File: src/rtl/bit_timing_configuration.sv
// rtl/bit_timing_configuration.sv - CAN bit-timing sequencer: SYNC/PROP/PHASE1/PHASE2 tq stepping with sample/end strobes
module bit_timing_configuration (
  input  logic       clock,
  input  logic       reset,
  input  logic       enable,
  input  logic       tq_pulse,
  input  logic [3:0] prop_seg,
  input  logic [3:0] phase_seg1,
  input  logic [3:0] phase_seg2,
  output logic [1:0] current_segment,
  output logic [4:0] quanta_counter,
  output logic [4:0] bit_quanta_counter,
  output logic       sample_point,
  output logic       bit_timing_end,
  output logic       sync_seg_active,
  output logic       prop_seg_active,
  output logic       phase_seg1_active,
  output logic       phase_seg2_active,
  output logic [4:0] total_bit_tq,
  output logic       config_valid
);

  typedef enum logic [1:0] {
    SEG_SYNC = 2'd0,
    SEG_PROP = 2'd1,
    SEG_PH1  = 2'd2,
    SEG_PH2  = 2'd3
  } seg_e;

  seg_e       seg_q, seg_d;
  logic [4:0] qc_q, qc_d;
  logic [4:0] bqc_q, bqc_d;
  logic       sp_q, sp_d;
  logic       bte_q, bte_d;
  logic [4:0] seg_len;
  logic       seg_done;

  function automatic logic len_ok(input logic [3:0] len);
    return (len != 4'd0) && (len <= 4'd8);
  endfunction

  assign config_valid = len_ok(prop_seg) && len_ok(phase_seg1) && len_ok(phase_seg2);
  assign total_bit_tq = 5'd1 + {1'b0, prop_seg} + {1'b0, phase_seg1} + {1'b0, phase_seg2};

  always_comb begin
    seg_len = 5'd1;
    unique case (seg_q)
      SEG_SYNC: seg_len = 5'd1;
      SEG_PROP: seg_len = {1'b0, prop_seg};
      SEG_PH1:  seg_len = {1'b0, phase_seg1};
      SEG_PH2:  seg_len = {1'b0, phase_seg2};
      default:  seg_len = 5'd1;
    endcase
  end

  // >= rather than == so a length shrunk below the current index still ends the segment
  assign seg_done = (qc_q >= (seg_len - 5'd1));

  always_comb begin
    seg_d = seg_q;
    qc_d  = qc_q;
    bqc_d = bqc_q;
    sp_d  = 1'b0;
    bte_d = 1'b0;
    if (!enable || !config_valid) begin
      seg_d = SEG_SYNC;
      qc_d  = 5'd0;
      bqc_d = 5'd0;
    end else if (tq_pulse) begin
      if (seg_done) begin
        qc_d = 5'd0;
        unique case (seg_q)
          SEG_SYNC: begin
            seg_d = SEG_PROP;
            bqc_d = bqc_q + 5'd1;
          end
          SEG_PROP: begin
            seg_d = SEG_PH1;
            bqc_d = bqc_q + 5'd1;
          end
          SEG_PH1: begin
            seg_d = SEG_PH2;
            bqc_d = bqc_q + 5'd1;
            sp_d  = 1'b1;
          end
          SEG_PH2: begin
            seg_d = SEG_SYNC;
            bqc_d = 5'd0;
            bte_d = 1'b1;
          end
          default: seg_d = SEG_SYNC;
        endcase
      end else begin
        qc_d  = qc_q + 5'd1;
        bqc_d = bqc_q + 5'd1;
      end
    end
  end

  always_ff @(posedge clock) begin
    if (reset) begin
      seg_q <= SEG_SYNC;
      qc_q  <= 5'd0;
      bqc_q <= 5'd0;
      sp_q  <= 1'b0;
      bte_q <= 1'b0;
    end else begin
      seg_q <= seg_d;
      qc_q  <= qc_d;
      bqc_q <= bqc_d;
      sp_q  <= sp_d;
      bte_q <= bte_d;
    end
  end

  assign current_segment    = seg_q;
  assign quanta_counter     = qc_q;
  assign bit_quanta_counter = bqc_q;
  assign sample_point       = sp_q;
  assign bit_timing_end     = bte_q;
  assign sync_seg_active    = (seg_q == SEG_SYNC);
  assign prop_seg_active    = (seg_q == SEG_PROP);
  assign phase_seg1_active  = (seg_q == SEG_PH1);
  assign phase_seg2_active  = (seg_q == SEG_PH2);

endmodule

File: config.mk
export PLATFORM = asap7
export DESIGN_NAME = bit_timing_configuration
export DESIGN_NICKNAME = d
export VERILOG_FILES = /design/src/rtl/bit_timing_configuration.sv
export SDC_FILE = /design/constraint.sdc
export NUM_CORES = 1
export LEC_CHECK = 0
export BUFFER_PORTS_ARGS = -buffer_cell BUFx2_ASAP7_75t_R
export CAP_MARGIN = 20
export CELL_PAD_IN_SITES_DETAIL_PLACEMENT = 1
export CELL_PAD_IN_SITES_GLOBAL_PLACEMENT = 2
export CORE_UTILIZATION = 34
export CORNER = WC
export CTS_CLUSTER_SIZE = 28
export DETAILED_ROUTE_END_ITERATION = 8
export PLACE_DENSITY = 0.8
export SYNTH_ARGS = -nofsm -noshare
export SYNTH_HDL_FRONTEND = slang
export SYNTH_SLANG_ARGS = --single-unit
File: constraint.sdc
# times in ps, capacitances in fF
create_clock -name clock -period 620 [get_ports clock]
set_clock_uncertainty 15 [all_clocks]
set_input_delay 62 -clock clock [delete_from_list [all_inputs] [get_ports clock]]
set_output_delay 62 -clock clock [all_outputs]
set_load 5 [all_outputs]
File: asap7_excerpts/config.mk
# Excerpt of asap7/config.mk
# The design's config.mk overrides what is set with ?=.
export DONT_USE_CELLS          = *x1p*_ASAP7* *xp*_ASAP7*
export DONT_USE_CELLS          += SDF* ICG*
export IO_PLACER_H             ?= M4
export IO_PLACER_V             ?= M5
export PLACE_DENSITY ?= 0.60
export MIN_ROUTING_LAYER       ?= M2
export MIN_CLK_ROUTING_LAYER   ?= M4
export MAX_ROUTING_LAYER       ?= M7
File: asap7_excerpts/tech.lef
# Excerpt of asap7/lef/asap7_tech_1x_201209.lef
LAYER M1
  TYPE ROUTING ;
  DIRECTION VERTICAL ;
  PITCH 0.036 ;
  WIDTH 0.018 ;
END M1
LAYER M2
  TYPE ROUTING ;
  DIRECTION HORIZONTAL ;
  WIDTH 0.018 ;
  PITCH 0.045 0.036 ;
END M2
LAYER M3
  TYPE ROUTING ;
  DIRECTION VERTICAL ;
  PITCH 0.036 ;
  WIDTH 0.018 ;
END M3
LAYER M4
  TYPE ROUTING ;
  DIRECTION HORIZONTAL ;
  PITCH 0.048 ;
  WIDTH 0.024 ;
END M4
LAYER M5
  TYPE ROUTING ;
  DIRECTION VERTICAL ;
  PITCH 0.048 ;
  WIDTH 0.024 ;
END M5
LAYER M6
  TYPE ROUTING ;
  DIRECTION HORIZONTAL ;
  PITCH 0.064 ;
  WIDTH 0.032 ;
END M6
LAYER M7
  TYPE ROUTING ;
  DIRECTION VERTICAL ;
  PITCH 0.064 ;
  WIDTH 0.032 ;
  TYPE ROUTING ;
  DIRECTION VERTICAL ;
END M7
# Excerpt of asap7/lef/asap7sc7p5t_28_R_1x_220121a.lef
SITE asap7sc7p5t
  CLASS CORE ;
  SIZE 0.054 BY 0.270 ;
END asap7sc7p5t
File: asap7_excerpts/setRC.tcl
# Excerpt of asap7/setRC.tcl
# Resistance in kohm and capacitance in fF, per um of wire. Final timing uses extracted values instead.
set_layer_rc -layer M2 -resistance 4.62311E-02 -capacitance 1.84542E-01
set_layer_rc -layer M3 -resistance 3.63251E-02 -capacitance 1.53955E-01
set_layer_rc -layer M4 -resistance 2.03083E-02 -capacitance 1.89434E-01
set_layer_rc -layer M5 -resistance 1.93005E-02 -capacitance 1.71593E-01
set_layer_rc -layer M6 -resistance 1.18619E-02 -capacitance 1.76146E-01
set_layer_rc -layer M7 -resistance 1.25311E-02 -capacitance 1.47030E-01
set_wire_rc -signal -resistance 3.23151E-02 -capacitance 1.73323E-01
set_wire_rc -clock -resistance 5.13971E-02 -capacitance 1.44549E-01
File: asap7_excerpts/cells.lib
/* Excerpt of the cell library that the flow read, with its values unchanged. It holds, for a
   selection of cell families, the type with the most instances after synthesis. Some cells of the
   worst setup path after synthesis are included. Some of that path's arcs have their delay table,
   with only the index points near the path's slews and loads. Where several tables fit an arc's
   edges, the slowest sets its delay; tables that set no delay on this path are left out. The other
   tables are samples, cut to their first index points. Units and nominal conditions, the same in
   each file, are given once. Other cells, attributes and tables are omitted. */
/* asap7/lib/NLDM/asap7sc7p5t_INVBUF_RVT_SS_nldm_220122.lib.gz */
library (asap7sc7p5t_INVBUF_RVT_SS_nldm_211120) {
  delay_model : table_lookup;
  capacitive_load_unit (1,ff);
  leakage_power_unit : "1pW";
  time_unit : "1ps";
  voltage_unit : "1V";
  nom_temperature : 100;
  nom_voltage : 0.63;
  operating_conditions (PVT_0P63V_100C) {
    process : 1;
    temperature : 100;
    voltage : 0.63;
  }
  cell (INVx1_ASAP7_75t_R) {
    area : 0.04374;
    leakage_power () {
      value : 707.158;
    }
    pin (Y) {
      direction : output;
      function : "!A";
    }
    pin (A) {
      direction : input;
      capacitance : 0.578766;
    }
  }
}
/* asap7/lib/NLDM/asap7sc7p5t_SEQ_RVT_SS_nldm_220123.lib */
library (asap7sc7p5t_SEQ_RVT_SS_nldm_220123) {
  power_lut_template (passive_power_template_7x1) {
    variable_1 : input_transition_time;
  }
  cell (DFFHQNx1_ASAP7_75t_R) {
    area : 0.2916;
    leakage_power () {
      value : 3148.24;
    }
    pin (QN) {
      direction : output;
      function : "IQN";
    }
    pin (CLK) {
      direction : input;
      capacitance : 0.446638;
      internal_power () {
        when : "(!D * !QN)";
        fall_power (passive_power_template_7x1) {
          index_1 ("5, 10");
          values ( \
            "0.451302, 0.449199" \
          );
        }
      }
    }
    pin (D) {
      direction : input;
      capacitance : 0.524726;
    }
    ff (IQN,IQNN) {
      clocked_on : "CLK";
      next_state : "!D";
    }
  }
}
/* asap7/lib/NLDM/asap7sc7p5t_SIMPLE_RVT_SS_nldm_211120.lib.gz */
library (asap7sc7p5t_SIMPLE_RVT_SS_nldm_211120) {
  lu_table_template (delay_template_7x7_x1) {
    variable_1 : input_net_transition;
    variable_2 : total_output_net_capacitance;
  }
  power_lut_template (power_template_7x7_x1) {
    variable_1 : input_transition_time;
    variable_2 : total_output_net_capacitance;
  }
  cell (FAx1_ASAP7_75t_R) {
    area : 0.20412;
    pin (CON) {
      direction : output;
      function : "(!A * !B) + (!A * !CI) + (!B * !CI)";
      timing () {
        related_pin : "A";
        timing_sense : negative_unate;
        timing_type : combinational;
        when : "(B * !CI)";
        cell_rise (delay_template_7x7_x1) {
          index_1 ("20, 40, 80, 160");
          index_2 ("0.72, 1.44, 2.88");
          values ( \
            "33.7142, 43.0608, 61.5018", \
            "39.079, 48.4331, 66.912", \
            "47.6236, 58.2134, 76.9803", \
            "59.114, 72.0903, 94.8729" \
          );
        }
      }
      timing () {
        related_pin : "CI";
        timing_sense : negative_unate;
        timing_type : combinational;
        when : "(A * !B)";
        cell_fall (delay_template_7x7_x1) {
          index_1 ("20, 40, 80");
          index_2 ("1.44, 2.88, 5.76");
          values ( \
            "31.3667, 44.2687, 69.6948", \
            "38.2585, 50.8605, 76.6521", \
            "50.4605, 65.0699, 90.5809" \
          );
        }
      }
    }
    pin (SN) {
      direction : output;
      function : "(A * B * !CI) + (A * !B * CI) + (!A * B * CI) + (!A * !B * !CI)";
      timing () {
        related_pin : "A";
        timing_sense : positive_unate;
        timing_type : combinational;
        when : "(B * !CI)";
        cell_fall (delay_template_7x7_x1) {
          index_1 ("40, 80");
          index_2 ("1.44, 2.88, 5.76");
          values ( \
            "89.4454, 133.214, 220.498", \
            "99.1158, 143.252, 230.882" \
          );
        }
      }
      timing () {
        related_pin : "B";
        timing_sense : non_unate;
        timing_type : combinational;
        cell_fall (delay_template_7x7_x1) {
          index_1 ("5, 10");
          index_2 ("0.72, 1.44, 2.88, 5.76");
          values ( \
            "57.3123, 79.5504, 123.32, 209.957", \
            "58.4561, 80.6763, 124.602, 211.259" \
          );
        }
      }
    }
    pin (A) {
      direction : input;
      capacitance : 1.68142;
    }
    pin (B) {
      direction : input;
      capacitance : 1.83977;
    }
    pin (CI) {
      direction : input;
      capacitance : 1.3961;
    }
  }
  cell (OR3x1_ASAP7_75t_R) {
    area : 0.08748;
    leakage_power () {
      value : 1201.74;
    }
    pin (Y) {
      direction : output;
      function : "(A) + (B) + (C)";
    }
    pin (A) {
      direction : input;
      capacitance : 0.549179;
    }
    pin (B) {
      direction : input;
      capacitance : 0.510903;
    }
    pin (C) {
      direction : input;
      capacitance : 0.511424;
    }
  }
  cell (XNOR2x2_ASAP7_75t_R) {
    area : 0.16038;
    leakage_power () {
      value : 3279.96;
    }
    pin (Y) {
      direction : output;
      function : "(A * B) + (!A * !B)";
      internal_power () {
        related_pin : "B";
        when : "!A";
        rise_power (power_template_7x7_x1) {
          index_1 ("5, 10, 20");
          index_2 ("1.44, 2.88, 5.76");
          values ( \
            "0.379542, 0.384957, 0.390199", \
            "0.376069, 0.38137, 0.386632", \
            "0.372643, 0.377975, 0.383263" \
          );
        }
      }
    }
    pin (A) {
      direction : input;
      capacitance : 0.902191;
    }
    pin (B) {
      direction : input;
      capacitance : 0.858791;
    }
  }
}
* Cells and area after synthesis, for the excerpt's cell types *
instances and area
  cell type                      number  area of all instances (sq um)
  INVx1                          25      1.094
  DFFHQNx1                       14      4.082
  OR3x1                          12      1.050
  XNOR2x2                        10      1.604
  FAx1                           6       1.225
  types not in the excerpt (28)  91      10.964
  all cells                      158     20.018

* Cell delays on the worst setup path before layout *
OpenSTA, ideal clock, no wires.

launch
  kind = input port to output port
  arrival at the input port = 62.0 ps

arcs
  cell type  arc        transitions   input transition (ps)  load (fF)  cell delay (ps)  arrival at the output (ps)
  FAx1       B to SN    rise to fall  0.0                    1.68       85.6             147.6
  FAx1       A to CON   fall to rise  63.1                   1.39       53.4             201.1
  FAx1       CI to CON  rise to fall  77.6                   1.68       52.1             253.2
  FAx1       A to SN    fall to fall  61.4                   5.00       203.0            456.1

end of the path
  arrival = 456.1 ps
  data required time = 543.0 ps
  slack = 86.9 ps

==> flow_metrics.env <==
export IMPL_ys_seq_area_share_pct=20.4
export IMPL_final_util_pct=40.9
export IMPL_critPathLaunchType="register"
export IMPL_cp_end_kind="register"
export IMPL_cts_sinks=14
export IMPL_grt_pass1_wl_um=693
export IMPL_crit_end="bit_quanta_counter[1]"
export IMPL_antenna_cells=0
export IMPL_dpl_hpwl_um=368
export IMPL_antenna_left=0
export IMPL_min_period_ps=547
export IMPL_synth_area_per_cell_um2=0.127
export IMPL_cts_tree="done"
export IMPL_cts_resized=0
export IMPL_grt_pass1_vias=1531
export IMPL_critPathKind="reg -> reg"
export IMPL_synth_compound_area_share_pct=26.2
export IMPL_layout_cells_most_common="BUFx2"
export IMPL_dp_cells=244
export IMPL_synth_top_cell_area_share_pct=20.4
export IMPL_clock_path_buffers=2
export IMPL_portBuffers=39
export IMPL_start_util_pct=34.8
export IMPL_tightestPinTransition_ps=135
export IMPL_synth_fp_nets=180
export IMPL_ys_types=33
export IMPL_grt_ovfl_total=0
export IMPL_cts_root_buf="BUFx2"
export IMPL_drive_above_1_share_pct=46.1
export IMPL_finalSetupViolations=0
export IMPL_synth_comb_area_leader="compound AO/OA/AOI/OAI gates"
export IMPL_yosys_top_cells_area="DFFHQNx1 (20%), XNOR2x2 (8.0%), FAx1 (6.1%), INVx1 (5.5%), OR3x1 (5.2%)"
export IMPL_synth_xor_area_share_pct=9.61
export IMPL_arrival_ps=576
export IMPL_num_vias=1469
export IMPL_instances_no_fill=247
export IMPL_synthArstFlopShare_pct=0
export IMPL_r2r_cells=7
export IMPL_dr_wl_m4_um=35
export IMPL_max_stage_delay_ps=107
export IMPL_setup_worst_path_start="current_segment[0]"
export IMPL_ir_drop_mv=0.396
export IMPL_routed_wl_um=423
export IMPL_crit_chain="INVx1 > AO211x2 > AO221x1 > OR5x1 > AND3x1 > OA31x2 > AND4x1"
export IMPL_p_leak_nw=296
export IMPL_ys_warn_count=1
export IMPL_die_w_um=9.67
export IMPL_ys_seq_elements=14
export IMPL_tns_ps=0
export IMPL_synth_area_um2=20.0
export IMPL_max_cap_viol_count=0
export IMPL_min_period_over_period_pct=88.2
export IMPL_core_region_area_um2=57.6
export IMPL_drtPass1Iterations=3
export IMPL_fp_dieArea_um2=93.6
export IMPL_clock_latency_ps=61
export IMPL_wl_per_cell_um=1.71
export IMPL_drc=0
export IMPL_rsz0062_at_grt="false"
export IMPL_post_cts_setup_buffer_count=0
export IMPL_synth_fa_ha_area_share_pct=6.12
export IMPL_wl_m2_um=158
export IMPL_htreeDepth=1
export IMPL_slew_violations=0
export IMPL_status="complete, no violations"
export IMPL_num_io_pins=40
export IMPL_synthFlopType="DFFHQNx1"
export IMPL_clkSlewWorstSetupHoldPaths_ps=38
export IMPL_hold_viol=0
export IMPL_worstReg2RegStart="current_segment[0]"
export IMPL_syn_to_final_growth_pct=17.6
export IMPL_final_cell_mix="BUFx2 (45), INVx1 (25), DFFHQNx1 (14)"
export IMPL_grt_max_degree=14
export IMPL_route_m3_wl_um=214
export IMPL_holdBufCountCts=0
export IMPL_cp_slowest_cell="DFFHQNx1"
export IMPL_synth_cells=158
export IMPL_final_nets=215
export IMPL_synth_simple_area_share_pct=25.3
export IMPL_numCtsBuffers=3
export IMPL_crit_required_ps=649
export IMPL_die_y_um=9.67
export IMPL_reg2reg_slack_ps=73
export IMPL_critical_path_max_fanout=8
export IMPL_worstHoldPathType="in -> reg"
export IMPL_slew_headroom_pct=57.7
export IMPL_drt_vias_per_instance=5.95
export IMPL_powerDensity_nw_per_um2=2160
export IMPL_fmax_ghz=1.83
export IMPL_drtIter0Drc=30
export IMPL_globalRouteTotalUtil_pct=5.93
export IMPL_routabilityCongestion=0.506
export IMPL_worstReg2RegEnd="bit_quanta_counter[1]"
export IMPL_fp_row_count=28
export IMPL_yosysTopAreaCell="DFFHQNx1"
[cell type report]
class                      count  area [um^2]
fill                         374         34.0
inverter                      25         1.09
timing repair buffer          42         3.06
clock buffer                   3        0.219
multi-input combinational    107         13.5
tap                           56         1.63
sequential                    14         4.08
[critical path: cells and delay by family (launching register included)]
| family | cells | cell delay (ps) |
|---|---|---|
| AO/OA/AOI/OAI | 3 | 191 |
| flip-flops | 1 | 107 |
| AND/OR/NAND/NOR | 3 | 148 |
| buffers and inverters | 1 | 67 |
[flip-flops by register name, summed over array words and instances (netlist names)]
| register | cells |
|---|---|
| bit_quanta_counter | 5 |
| bit_timing_end | 1 |
| current_segment | 2 |
| quanta_counter | 5 |
| sample_point | 1 |
[how the worst min path moves through the flow]
stage / from / to / slack, ps / depth (start not counted)
after floorplan: bit_quanta_counter[3] / bit_quanta_counter[3] / 87 / 2
after global placement: bit_quanta_counter[3] / bit_quanta_counter[3] / 90 / 2
after detailed placement: bit_quanta_counter[3] / bit_quanta_counter[3] / 93 / 2
after CTS: tq_pulse / quanta_counter[1] / 57 / 3
after global routing: tq_pulse / quanta_counter[1] / 61 / 3
final: tq_pulse / quanta_counter[1] / 57 / 3
[power by group]
part | switching (mW) | leakage (nW) | total (mW) | internal (mW)
Sequential | 0.0000829 | 35.1 | 0.0211 | 0.0210
Clock | 0.00631 | 2.83 | 0.0102 | 0.00390
Combinational | 0.0113 | 258 | 0.0195 | 0.00796
[logic make-up (layout without fill, tap and decap cells)]
group	count (synthesis)	after routing
buf+inv	37	70
simple gates	52	52
xor+xnor	12	12
compound gates	37	37
fa+ha+maj	6	6
flops	14	14
[per-layer routing]
layer | up-vias | share of wire [%] | global-route usage (%)
M1 | 595 | - | -
M2 | 796 | 37 | 11.4
M3 | 66 | 51 | 12.8
M4 | 12 | 8.3 | 2.21
M5 | 0 | 3.5 | 2.30
M6 | 0 | 0 | 0
M7 | - | 0 | 0
[cells in the mapped netlist, types with 2 or more instances]
library cell / instances
AO211x2: 2
OA31x2: 4
AOI21x1: 3
XOR2x2: 2
AO221x1: 4
AND4x1: 3
AND2x2: 9
NAND2x1: 3
OR2x2: 4
OA21x2: 4
DFFHQNx1: 14
AND3x1: 9
NOR2x1: 4
XNOR2x2: 10
AO21x1: 4
AOI211x1: 2
INVx1: 25
OR3x1: 12
AO22x1: 2
OAI21x1: 2
AOI221x1: 2
BUFx6f: 6
BUFx3: 2
BUFx2: 3
OA211x2: 7
NOR3x1: 4
FAx1: 6
[per-stage QoR]
| stage | total power [mW] | instance area [um^2] | hold slack, ps | setup slack, ps |
|---|---|---|---|---|
| after floorplan | 0.0361 | 20.0 | 87.2 | 86.9 |
| after global placement | 0.0416 | 23.3 | 89.5 | 76.0 |
| after CTS | 0.0513 | 23.5 | 56.8 | 71.0 |
| after detailed placement | 0.0417 | 23.3 | 93.4 | 72.8 |
| after global routing | 0.0524 | 23.5 | 61.3 | 51.4 |
| final | 0.0509 | 23.5 | 56.8 | 72.9 |
(Power assumes the default switching activity.)
